--- src/rtl/instruction_fetch_unit.sv ---
// Instruction fetch unit: owns the PC, reads one 16-bit word per fetch_start and writes it to the IR.
// Define FETCH_TIMEOUT_EN to abort fetches whose mem_ready does not arrive within TIMEOUT_CYC cycles.
module instruction_fetch_unit #(
    parameter int unsigned       ADDR_W      = 16,
    parameter int unsigned       PC_STEP     = 2,
    parameter logic [ADDR_W-1:0] RESET_PC    = '0,
    parameter int unsigned       TIMEOUT_CYC = 64
) (
    input  logic              CLK,
    input  logic              Reset_n,
    input  logic              fetch_start,
    output logic              fetch_done,
    input  logic              pc_load,
    input  logic [ADDR_W-1:0] pc_load_value,
    output logic              mem_req,
    output logic [ADDR_W-1:0] mem_addr,
    input  logic [15:0]       mem_rdata,
    input  logic              mem_ready,
    output logic [15:0]       output_IR_Instru,
    output logic              output_IR_write,
    output logic [ADDR_W-1:0] PC,
    output logic [ADDR_W-1:0] PC_old,
    output logic              fetch_error
);

    typedef enum logic [1:0] {
        S_IDLE,
        S_REQ,
        S_WRITE
    } state_t;

    state_t            state;
    logic              pend_valid;
    logic [ADDR_W-1:0] pend_pc;

`ifdef FETCH_TIMEOUT_EN
    localparam int unsigned CNT_W = $clog2(TIMEOUT_CYC + 1);
    localparam logic [CNT_W-1:0] CNT_LAST = CNT_W'(TIMEOUT_CYC - 1);
    logic [CNT_W-1:0] wait_cnt;
`endif

    // The address is held stable for the whole request because PC only moves in IDLE or WRITE.
    assign mem_addr = PC;

    // NOTE: all state below uses non-blocking assignments so every register samples pre-edge values.
    always_ff @(posedge CLK or negedge Reset_n) begin
        if (!Reset_n) begin
            state            <= S_IDLE;
            PC               <= RESET_PC;
            PC_old           <= RESET_PC;
            output_IR_Instru <= 16'h0000;
            output_IR_write  <= 1'b0;
            fetch_done       <= 1'b0;
            mem_req          <= 1'b0;
            pend_valid       <= 1'b0;
            pend_pc          <= '0;
`ifdef FETCH_TIMEOUT_EN
            wait_cnt         <= '0;
            fetch_error      <= 1'b0;
`endif
        end else begin
            output_IR_write <= 1'b0;
            fetch_done      <= 1'b0;
            case (state)
                S_IDLE: begin
                    if (pc_load) PC <= pc_load_value;
`ifdef FETCH_TIMEOUT_EN
                    wait_cnt <= '0;
`endif
                    if (fetch_start) begin
                        state   <= S_REQ;
                        mem_req <= 1'b1;
                    end
                end
                S_REQ: begin
                    // A branch resolved mid-fetch is parked until the current word is delivered.
                    if (pc_load) begin
                        pend_valid <= 1'b1;
                        pend_pc    <= pc_load_value;
                    end
                    if (mem_ready) begin
                        output_IR_Instru <= mem_rdata;
                        output_IR_write  <= 1'b1;
                        fetch_done       <= 1'b1;
                        mem_req          <= 1'b0;
                        state            <= S_WRITE;
                    end
`ifdef FETCH_TIMEOUT_EN
                    else if (wait_cnt == CNT_LAST) begin
                        mem_req     <= 1'b0;
                        fetch_error <= 1'b1;
                        fetch_done  <= 1'b1;
                        pend_valid  <= 1'b0;
                        state       <= S_IDLE;
                    end else begin
                        wait_cnt <= wait_cnt + 1'b1;
                    end
`endif
                end
                S_WRITE: begin
                    PC_old     <= PC;
                    pend_valid <= 1'b0;
                    if (pc_load)         PC <= pc_load_value;
                    else if (pend_valid) PC <= pend_pc;
                    else                 PC <= PC + ADDR_W'(PC_STEP);
                    state <= S_IDLE;
                end
                default: state <= S_IDLE;
            endcase
        end
    end

`ifndef FETCH_TIMEOUT_EN
    // Never true; the timeout limit has no role without the wait counter.
    assign fetch_error = (TIMEOUT_CYC > 32'hFFFF_FFFE) && 1'b0;
`endif

endmodule

--- config.mk ---
export PLATFORM = ihp-sg13g2
export DESIGN_NAME = instruction_fetch_unit
export DESIGN_NICKNAME = d
export VERILOG_FILES = /design/src/rtl/instruction_fetch_unit.sv
export SDC_FILE = /design/constraint.sdc
export NUM_CORES = 1
export LEC_CHECK = 0
export ABC_AREA = 0
export BUFFER_PORTS_ARGS = -buffer_cell sg13g2_buf_2
export CAP_MARGIN = 20
export CORE_UTILIZATION = 47
export CTS_CLUSTER_DIAMETER = 60
export DETAILED_ROUTE_END_ITERATION = 8
export HOLD_SLACK_MARGIN = 0.1
export PLACE_DENSITY = 0.74
export SYNTH_ARGS = -nofsm -noshare
export SYNTH_HDL_FRONTEND = slang
export SYNTH_SLANG_ARGS = --single-unit
--- constraint.sdc ---
create_clock -name CLK -period 1.1 [get_ports CLK]
set_input_delay 0.11 -clock CLK [delete_from_list [all_inputs] [get_ports CLK]]
set_output_delay 0.11 -clock CLK [all_outputs]
set_load 0.01 [all_outputs]
## Yosys cells after proc, flatten, opt, wreduce, memory -nomap -nowiden

Cells that the tools add are included.
W data, S select, Z words.

- Add/subtract/negate cells: 1
- Eq/ne operators: 6
- Mux-type cells: 14
- Reduce and logical (&&, ||, !) cells: 10

Operators by type and width:

| cell | count |
|---|---|
| $mux W16 | 3 |
| $pmux W16 S2 | 1 |
| $add A16 B2 Y16 const B | 1 |
| $reduce_and A2 Y1 | 5 |
| $ne A2 B2 Y1 const B | 4 |
| $reduce_bool A2 Y1 | 3 |
| $mux W1 | 5 |
| $mux W2 | 2 |
| $pmux W1 S2 | 2 |
| $pmux W2 S2 | 1 |
| $reduce_and A3 Y1 | 1 |
| $eq A2 B1 Y1 const B | 1 |
| $eq A2 B2 Y1 const B | 1 |
| $logic_not A2 Y1 | 1 |

- Flip-flop bits (word level): 69
- Input port bits: 37
- Output and inout port bits: 68
- Logic and storage cells: 39

## Logic depth before layout (Yosys ltp)

Gate-level depths: netlist (run 1).

- Depth in word-level cells: 4
- Gate-level depth with buffers: 7
- Depth with buffers taken out: 4

## Least setup slack after synthesis (run 1)

No wires, ideal clock.

- Kind: reg-to-reg
- Start: register PC[6]
- End: register PC[15]
- Library setup time: 133 ps
- Arrival: 960 ps
- Data required time: 967 ps
- Path slack: 7 ps
- Cell stages (with the launch flop): 5
- Buffers on the path: 0
- Clock period less this slack: 1093 ps
- Cell sequence: dfrbpq_1 -> nand4_1 -> nor4_2 -> and4_1 -> a221oi_1

- Cells in the longest elaborated chain, start to end: 4

Ends and longest elaborated chain:

| what | line | text |
|---|---|---|
| start: declaration | 21 | `output logic [ADDR_W-1:0] PC,` |
| start signal: assignment | 66 | `if (pc_load) PC <= pc_load_value;` |
| start signal: assignment | 103 | `if (pc_load) PC <= pc_load_value;` |
| start signal: assignment | 104 | `else if (pend_valid) PC <= pend_pc;` |
| $add A16 B2 Y16 | 105 | `else PC <= PC + ADDR_W'(PC_STEP);` |
| $mux W16 | 104 |  |
| $mux W16 | 103 |  |
| $pmux W16 S2 | 64 | `case (state)` |

Every way passes these cells.
A chain may end at the register's enable or synchronous reset.

## Worst setup path in the final report (run 1)

- Start: register PC[3]
- End: register PC[12]

The elaborated chain is that of the path after synthesis.

==> metrics.csv, run 1 <==
metric;value;unit
Tot GR Track Use;8.83;%
post-synth cell types;33;
grt total ovfl;0;
CP startpoint kind;flop;
layout overhead on the synthesized area;36.0;%
Wirelength per Cell;27.8;um
clk root buf;buf_4;
Net count, final;533;
Post-DP Area;0.00710;sq mm
Clk Latency, worst-skew pair;0.34;ns
Critical Path, Cell by Cell;nand4_1 -> buf_4 -> buf_2 -> nor4_2 -> xnor2_1 -> o21ai_1;
sequential fraction of the synthesis area;56.0;%
leakage power;323;nW
flops & latches, synth;69;
Switching Fraction;26.2;%
antenna violations before repair;0;
Post-Syn Instances;313;
max-fanout violation count;1;
Critical Path RT;1.31;ns
status;finished with violations;
dpl hpwl;10600;um
GP Congestion;0.535;
final setup vio count;0;
Design Area, Final;0.00821;sq mm
highest clock rate;936;MHz
largest net degree at the start of global routing;17;
die width;148;um
Max-Cap Viols;0;
crit path max fanout;5;
Comb pwr share;29.8;%
cell area power density;1250;mW/mm^2
n_diodes;0;
DRC violations left;0;
IO Count;105;
initial core utilization;48.8;%
largest cells by area after synthesis;dfrbpq_1 (56%), mux2_1 (11%), o21ai_1 (5.0%), buf_1 (2.8%), nand2_1 (2.5%);
Hold Slack;0.165;ns
post-synthesis average cell area;19.3;sq um
H-tree depth;4;
CP max-delay cell;dfrbpq_1;
Well Taps;0;
worst vdd ir;12.6;mV
Tmin final;1.07;ns
Worst Path Arrival;1.28;ns
worst hold-check path type;input port to flop;
total number of vias;3054;
vias in the first global route;3087;
post-synth top area share;56.0;%
post-route clock period utilization;97.1;%
die area;0.0220;sq mm
CTS Sinks;69;
first-pass GRT wire length;21300;um
Post-Syn Area;0.00603;sq mm
Buffers & Inverters on Critical Path;2;
synthesized net count;350;
Worst Skew;0.00426;ns
max incr delay on CP;0.19;ns
First-pass DRT Iterations;4;
slew at the pin with the worst max-slew slack;0.244;ns
CORE AREA;0.0124;sq mm
Setup CP Type;flop to flop;
Buffers on Ports;103;
delay-heaviest family, CP;simple AND/OR/NAND/NOR gates;
Slew HR;90.3;%
Routed WL;14000;um
leading area contributor after synthesis;dfrbpq_1;
Post-DRT Antenna Nets;0;
average via count per standard cell;6.05;
final-report hold violation count;0;
Die Y;148;um
overall power;10.3;mW
share of cells above drive strength 1;29.5;%
Reg clk slew, reported paths;0.03;ns
Clock Power Share;17.7;%
failing checks;fanout limit;
Worst Setup End Kind;flop;
Pint;7.58;mW
CTS tree;built;
Max Slew Vio Count;0;
Psw;2.70;mW
Rows;29;
CTS buffer count;17;
Syn. warnings;1;
initial drt markers;218;
share of power burned in registers;52.5;%
final core utilization;66.4;%
Primary FF master, synth;dfrbpq_1;
clk buf depth;2;
## cell usage in the layout (no fill, tap or decap), types with 4 or more instances in the layout
master	instances
a21o_1	6
a21oi_1	13
a221oi_1	8
a22oi_1	5
and3_1	5
buf_1	42
buf_2	114
buf_4	6
buf_8	17
dfrbpq_1	69
dlygate4sd3_1	36
inv_1	27
mux2_1	38
nand2_1	20
nand2b_1	4
nand3_1	10
nand4_1	4
nor2_1	9
nor3_1	7
o21ai_1	33
## stage by stage
stage / instances / setup slack, ns / TNS, ns
6_report: 505 / 0.0321 / 0
5_1_grt: 505 / -0.0315 / -0.0611
2_1_floorplan: 313 / 0.00747 / 0
3_3_place_gp: 438 / 0.0746 / 0
4_1_cts: 502 / 0.0438 / 0
3_5_place_dp: 438 / 0.0522 / 0
## power groups by stage
| stage | logic, mW | clock network (mW) | registers [mW] |
|---|---|---|---|
| finish | 3.06 | 1.83 | 5.40 |
| global placement | 2.87 | 0 | 5.39 |
| global route | 3.34 | 1.95 | 5.51 |
| detailed placement | 2.92 | 0 | 5.41 |
| floorplan | 1.40 | 0 | 5.57 |
| CTS | 3.02 | 1.84 | 5.38 |
## routing by layer
| metal | wire length, um | track usage (%) | vias to the layer above |
|---|---|---|---|
| Metal1 | - | - | 1525 |
| Metal2 | 7850 | 23.4 | 1436 |
| Metal3 | 5720 | 13.0 | 93 |
| Metal4 | 452 | 0.147 | 0 |
| Metal5 | 0 | 0 | - |
## timing repair
action                     CTS  global route
hold buffers                36             0
gates resized for setup      0            12
setup endpoints to repair    0            30
setup buffers                0             3
hold endpoints to repair    51             0
## Yosys cell counts (3+ instances only)
| master | count |
|---|---|
| xnor2_1 | 3 |
| a21o_1 | 6 |
| and4_1 | 3 |
| and3_1 | 5 |
| dfrbpq_1 | 69 |
| a21oi_1 | 13 |
| mux2_1 | 38 |
| a221oi_1 | 8 |
| nor3_1 | 9 |
| nand2_1 | 21 |
| buf_1 | 23 |
| nand4_1 | 4 |
| nand3_1 | 10 |
| o21ai_1 | 33 |
| buf_2 | 3 |
| nand2b_1 | 5 |
| nor2_1 | 9 |
| a22oi_1 | 5 |
| buf_4 | 6 |
| inv_1 | 17 |
| nor4_1 | 3 |
| nor2b_1 | 3 |
## worst paths after layout
path,start,to,slack [ns],cells past startpoint
worst max-delay path,PC[3]$_DFFE_PN0P_,PC[12]$_DFFE_PN0P_,0.03,6
worst min-delay path,pc_load,PC[15]$_DFFE_PN0P_,0.16,4
worst max register to register,PC[3]$_DFFE_PN0P_,PC[12]$_DFFE_PN0P_,0.03,6
worst min register to register,PC_old[11]$_DFFE_PN0P_,PC_old[11]$_DFFE_PN0P_,0.28,2
max in group asynchronous,Reset_n,output_IR_Instru[6]$_DFFE_PN0P_,0.33,4
min in group asynchronous,Reset_n,pend_pc[11]$_DFFE_PN0P_,0.39,2
## flip-flops by register name, indices dropped and copies added (netlist names)
register and cells:
PC 16, output_IR_write 1, mem_req 1, output_IR_Instru 16, PC_old 16, state 2, pend_pc 16, pend_valid 1
## cell type report
class | instances | area (sq um)
clock buffers | 17 | 392
clock inverters | 11 | 59.9
fillers | 603 | 4150
inverters | 18 | 102
multi-input cells | 191 | 2250
flip-flops and latches | 69 | 3380
tie cells | 1 | 7.26
repair buffers | 198 | 2020
## tightest hold or removal path: stages
cell	delay, ns
buf_2	0.10
inv_2	0.08
o21ai_1	0.12
a221oi_1	0.07
## kinds of logic after synthesis
| kind of cell | after synthesis | share of synthesized area, % |
|---|---|---|
| AND/OR/NAND/NOR | 84 | 13.4 |
| buffers and inverters | 52 | 7.10 |
| flip-flops | 69 | 56.0 |
| multiplexers | 38 | 11.4 |
| other | 1 | 0.120 |
| AO/OA/AOI/OAI | 66 | 11.2 |
| XOR/XNOR | 3 | 0.722 |
No activity file was read; power rests on OpenSTA's default activity.
==> run 2: changes to the inputs <==
Settings changed: CORE_MARGIN from default to 18.
==> run 2 against run 1 <==
The flow still finishes with violations (fanout limit). Maximum frequency is 1.9% higher. Hold slack worse by 0.016 ns. Clock power hardly changed. Sequential power hardly changed. Critical path type unchanged.
==> metrics.csv, run 2 (synthesis results as in run 1) <==
metric;value;unit
status;finished with violations;
failing checks;fanout limit;
First-pass DRT Iterations;4;
CP startpoint kind;flop;
Hold Slack;0.148;ns
Metal3 WL post-DR;5550;um
cell area power density;1250;mW/mm^2
initial drt markers;193;
initial core utilization;48.8;%
CP max-delay cell;dfrbpq_1;
Clk Latency, worst-skew pair;0.33;ns
Reg clk slew, reported paths;0.04;ns
share of cells above drive strength 1;28.1;%
H-tree depth;4;
GP Congestion;0.515;
Slew HR;91.1;%
Routed WL;13700;um
commonest cells after routing, fill and taps aside;buf_2 (113), dfrbpq_1 (68), buf_1 (47);
Critical Path RT;1.30;ns
commonest non-fill, non-tap cell in the layout;buf_2;
DR WL Metal4;431;um
Metal2 Wirelength;7740;um
clk root buf;buf_4;
Setup CP Type;flop to flop;
grt total ovfl;0;
Max-Cap Viols;0;
worst vdd ir;22.7;mV
Critical Path, Cell by Cell;nand2b_1 -> buf_2 -> nor3_1 -> buf_1 -> a221oi_1 -> nand3_1;
post-route clock period utilization;95.3;%
CTS buffer count;17;
RSZ-0062 raised after global routing;false;
n_diodes;0;
Post-DRT Antenna Nets;0;
die width;149;um
average via count per standard cell;5.78;
clk buf depth;2;
layout overhead on the synthesized area;36.3;%
Max Slew Vio Count;0;
Tot GR Track Use;8.55;%
Worst Skew;0.00700;ns
max incr delay on CP;0.23;ns
Net count, final;536;
setup TNS;0;ns
Rows;29;
Well Taps;0;
CTS Sinks;69;
CTS tree;built;
max-fanout violation count;1;
final setup vio count;0;
largest net degree at the start of global routing;17;
Worst Setup End Kind;flop;
overall power;10.3;mW
worst hold-check path type;input port to flop;
DRC violations left;0;
IO Count;105;
leakage power;325;nW
first-pass GRT wire length;21100;um
Tmin final;1.05;ns
Worst Path Arrival;1.25;ns
die area;0.0223;sq mm
slew at the pin with the worst max-slew slack;0.223;ns
Die Y;149;um
final-report hold violation count;0;
antenna violations before repair;0;
Buffers on Ports;103;
Wirelength per Cell;27.0;um
total number of vias;2937;
crit path max fanout;7;
dpl hpwl;10500;um
highest clock rate;954;MHz
vias in the first global route;3074;
CORE AREA;0.0124;sq mm
==> run 2: power by group <==
group	total, mW	internal [mW]	switching (mW)
Sequential	5.41	4.96	0.456
Clock	1.82	1.12	0.694
Combinational	3.03	1.51	1.52
==> run 2: worst max-delay path: cells and delay by family (launching register included) <==
kind                   cells  cell delay, ns
buffers and inverters      2            0.26
AND/OR/NAND/NOR            3            0.24
flip-flops                 1            0.23
AO/OA/AOI/OAI              1            0.19
==> run 2: through the flow <==
stage          cells  worst slack (ns)  area (sq um)  utilization [%]
2_1_floorplan    313           0.00747          6030                -
3_3_place_gp     436            0.0720          7110             57.5
3_5_place_dp     436            0.0107          7110             57.5
4_1_cts          500          0.000240          8140             65.9
5_1_grt          508           0.00810          8230             66.5
6_report         508            0.0520          8230             66.5
==> run 2: area by class of cell <==
type | instances | area (sq um)
fill | 585 | 4140
timing repair buffer | 201 | 2060
sequential | 69 | 3380
tie | 1 | 7.26
clock inverter | 11 | 59.9
inverter | 18 | 99.8
multi-input combinational | 191 | 2220
clock buffer | 17 | 392
==> run 2: metal layers <==
layer,share of wire [%],vias up,track usage [%]
Metal5,0.087,-,0
Metal4,3.1,3,0
Metal3,40,95,12.6
Metal2,56,1312,22.7
Metal1,-,1527,-
==> run 2: timing repair <==
| action | CTS | global route |
|---|---|---|
| setup buffers | 0 | 8 |
| hold buffers | 36 | 0 |
| endpoints found under the setup margin | 0 | 26 |
| endpoints found under the hold margin | 57 | 0 |
| resized for setup | 0 | 3 |
==> run 2: path summary, 6_finish.rpt <==
check	start	end	slack, ns	cells after the start
setup / recovery	state[0]$_DFFE_PN0P_	PC[13]$_DFFE_PN0P_	0.05	6
hold / removal	pc_load	PC[3]$_DFFE_PN0P_	0.15	3
setup reg to reg	state[0]$_DFFE_PN0P_	PC[13]$_DFFE_PN0P_	0.05	6
hold reg to reg	PC_old[13]$_DFFE_PN0P_	PC_old[13]$_DFFE_PN0P_	0.28	2
max in group asynchronous	Reset_n	output_IR_write$_DFF_PN0_	0.37	4
min in group asynchronous	Reset_n	output_IR_Instru[15]$_DFFE_PN0P_	0.35	2
==> run 3: changes to the inputs <==
Settings changed: BUFFER_PORTS_ARGS -buffer_cell sg13g2_buf_2 to -buffer_cell sg13g2_buf_4, REMOVE_ABC_BUFFERS from default to 1.
==> run 3 against run 2 <==
Critical endpoint is now PC[12]$_DFFE_PN0P_. Hold slack worse by 0.0017 ns. Sequential power up 0.7%. Largest power group unchanged. Die area unchanged. Clock skew down 0.0031 ns. Total power up 5.8%. Register-to-register slack about the same. The flow still finishes with violations (fanout limit). Critical path depth unchanged. Routed wire length up 6.2%. Global-route usage up 0.69 points.
==> metrics.csv, run 3 (synthesis results as in run 1) <==
metric;value;unit
pre-CTS WS;0.0376;ns
n_diodes;0;
die width;149;um
slew at the pin with the worst max-slew slack;0.238;ns
max incr delay on CP;0.19;ns
DP Cell Count;447;
Reg clk slew, reported paths;0.03;ns
Clk Latency, worst-skew pair;0.33;ns
Max-Cap Viols;0;
Crit path depth;6;
CP max-delay cell;nor4_2;
Slew HR;90.5;%
cell area power density;1230;mW/mm^2
largest net degree at the start of global routing;17;
max-fanout violation count;1;
dpl hpwl;10700;um
clk root buf;buf_4;
failing checks;fanout limit;
worst hold-check path type;input port to flop;
Setup CP Type;flop to flop;
clk buf depth;2;
Post-DRT Antenna Nets;0;
Hold Slack;0.147;ns
CORE AREA;0.0124;sq mm
CTS tree;built;
antenna violations before repair;0;
Die Y;149;um
vias in the first global route;3180;
hold endpoint;PC[5]$_DFFE_PN0P_;
highest clock rate;945;MHz
IO Count;105;
Net count, final;540;
worst vdd ir;11.4;mV
Hold Path Cell Cnt;4;
Metal3 WL post-DR;5790;um
r2r worst-path depth;6;
multi-input logic area;0.00224;sq mm
average via count per standard cell;5.99;
DRC violations left;0;
Worst Setup End Kind;flop;
RSZ-0062 raised after global routing;true;
register area;0.00338;sq mm
Design Area, Final;0.00882;sq mm
crit path max fanout;7;
overall power;10.9;mW
Buffers on Ports;103;
initial core utilization;48.8;%
Rows;29;
CP startpoint kind;flop;
share of power burned in registers;50.2;%
Comb pwr share;32.9;%
delay-heaviest family, CP;simple AND/OR/NAND/NOR gates;
final setup vio count;0;
Psw;2.78;mW
Wirelength per Cell;28.5;um
Tmin final;1.06;ns
Clock Power Share;17.0;%
Worst Path Arrival;1.26;ns
Well Taps;0;
leakage power;300;nW
commonest non-fill, non-tap cell in the layout;buf_4;
final-report hold violation count;0;
Post-DP Area;0.00775;sq mm
die area;0.0223;sq mm
total number of vias;3068;
worst r2r src;PC[4]$_DFFE_PN0P_;
First-pass DRT Iterations;4;
CTS Sinks;69;
CTS buffer count;17;
Tot GR Track Use;9.24;%
Post-Layout Cell Count;512;
Max Slew Vio Count;0;
Critical Path RT;1.30;ns
Buffers & Inverters on Critical Path;2;
fill count;559;
Pint;8.08;mW
DR WL Metal4;760;um
commonest cells after routing, fill and taps aside;buf_4 (107), dfrbpq_1 (68), buf_1 (48);
Critical Path, Cell by Cell;nand4_1 -> buf_4 -> buf_2 -> nor4_2 -> xnor2_1 -> o21ai_1;
H-tree depth;4;
share of cells above drive strength 1;28.9;%
FF-to-FF End;PC[12]$_DFFE_PN0P_;
fin worst setup slack;0.0416;ns
R2R Setup Slk;0.04;ns
first-pass GRT wire length;22400;um
post-route clock period utilization;96.2;%
Routed WL;14600;um
Worst Skew;0.00393;ns
initial drt markers;271;
Hold Startpoint;pc_load;
Switching Fraction;25.6;%
GP Congestion;0.485;
Metal2 Wirelength;8020;um
layout overhead on the synthesized area;46.2;%
status;finished with violations;
grt total ovfl;0;
-- run 3: cell types whose count changed in the layout (fill, tap and decap cells not counted), sizes merged --
cell	before	now
buf	182	186
-- run 3: power by group through the flow --
stage	clock network (mW)	registers [mW]	logic, mW
2_1_floorplan	0	5.68	1.08
3_3_place_gp	0	5.44	3.38
3_5_place_dp	0	5.47	3.43
4_1_cts	1.86	5.45	3.54
5_1_grt	1.98	5.55	3.88
6_report	1.85	5.45	3.57
-- run 3: worst max path at each step --
stage / startpoint / endpoint
after floorplan: state[1]$_DFFE_PN0P_ / PC[12]$_DFFE_PN0P_
after global placement: state[1]$_DFFE_PN0P_ / PC[4]$_DFFE_PN0P_
after detailed placement: state[1]$_DFFE_PN0P_ / PC[5]$_DFFE_PN0P_
after CTS: state[1]$_DFFE_PN0P_ / PC[5]$_DFFE_PN0P_
after global routing: PC[8]$_DFFE_PN0P_ / PC[15]$_DFFE_PN0P_
final: PC[4]$_DFFE_PN0P_ / PC[12]$_DFFE_PN0P_
-- run 3: repair_timing --
item | CTS | global route
setup buffers | 0 | 1
endpoints found under the hold margin | 56 | 0
setup endpoints to repair | 0 | 12
hold buffers | 36 | 0
gates resized for setup | 0 | 7
-- run 3: area by class of cell --
| class | instances | area share (%) |
|---|---|---|
| sequential | 69 | 38.3 |
| timing repair buffer | 205 | 29.9 |
| multi-input combinational | 191 | 25.4 |
| clock buffer | 17 | 4.44 |
| inverter | 18 | 1.13 |
| clock inverter | 11 | 0.679 |
| tie | 1 | 0.0823 |
-- run 3: stage by stage --
stage	TNS, ns	util [%]
finish	0	71.4
global route	-0.00262	71.4
CTS	0	71.0
detailed placement	0	62.6
global placement	0	62.6
floorplan	-8.80	-
-- run 3: layer usage --
layer	global-route usage [%]	up-vias	part of all wire, %
Metal3	12.7	112	40
Metal2	25.3	1417	55
Metal5	0	-	0.12
Metal1	-	1537	-
Metal4	0.479	2	5.2
-- run 3: tightest hold or removal path, cell delays in order --
cell and delay, ns:
buf_4 0.08, buf_1 0.13, nand3_1 0.07, o21ai_1 0.05
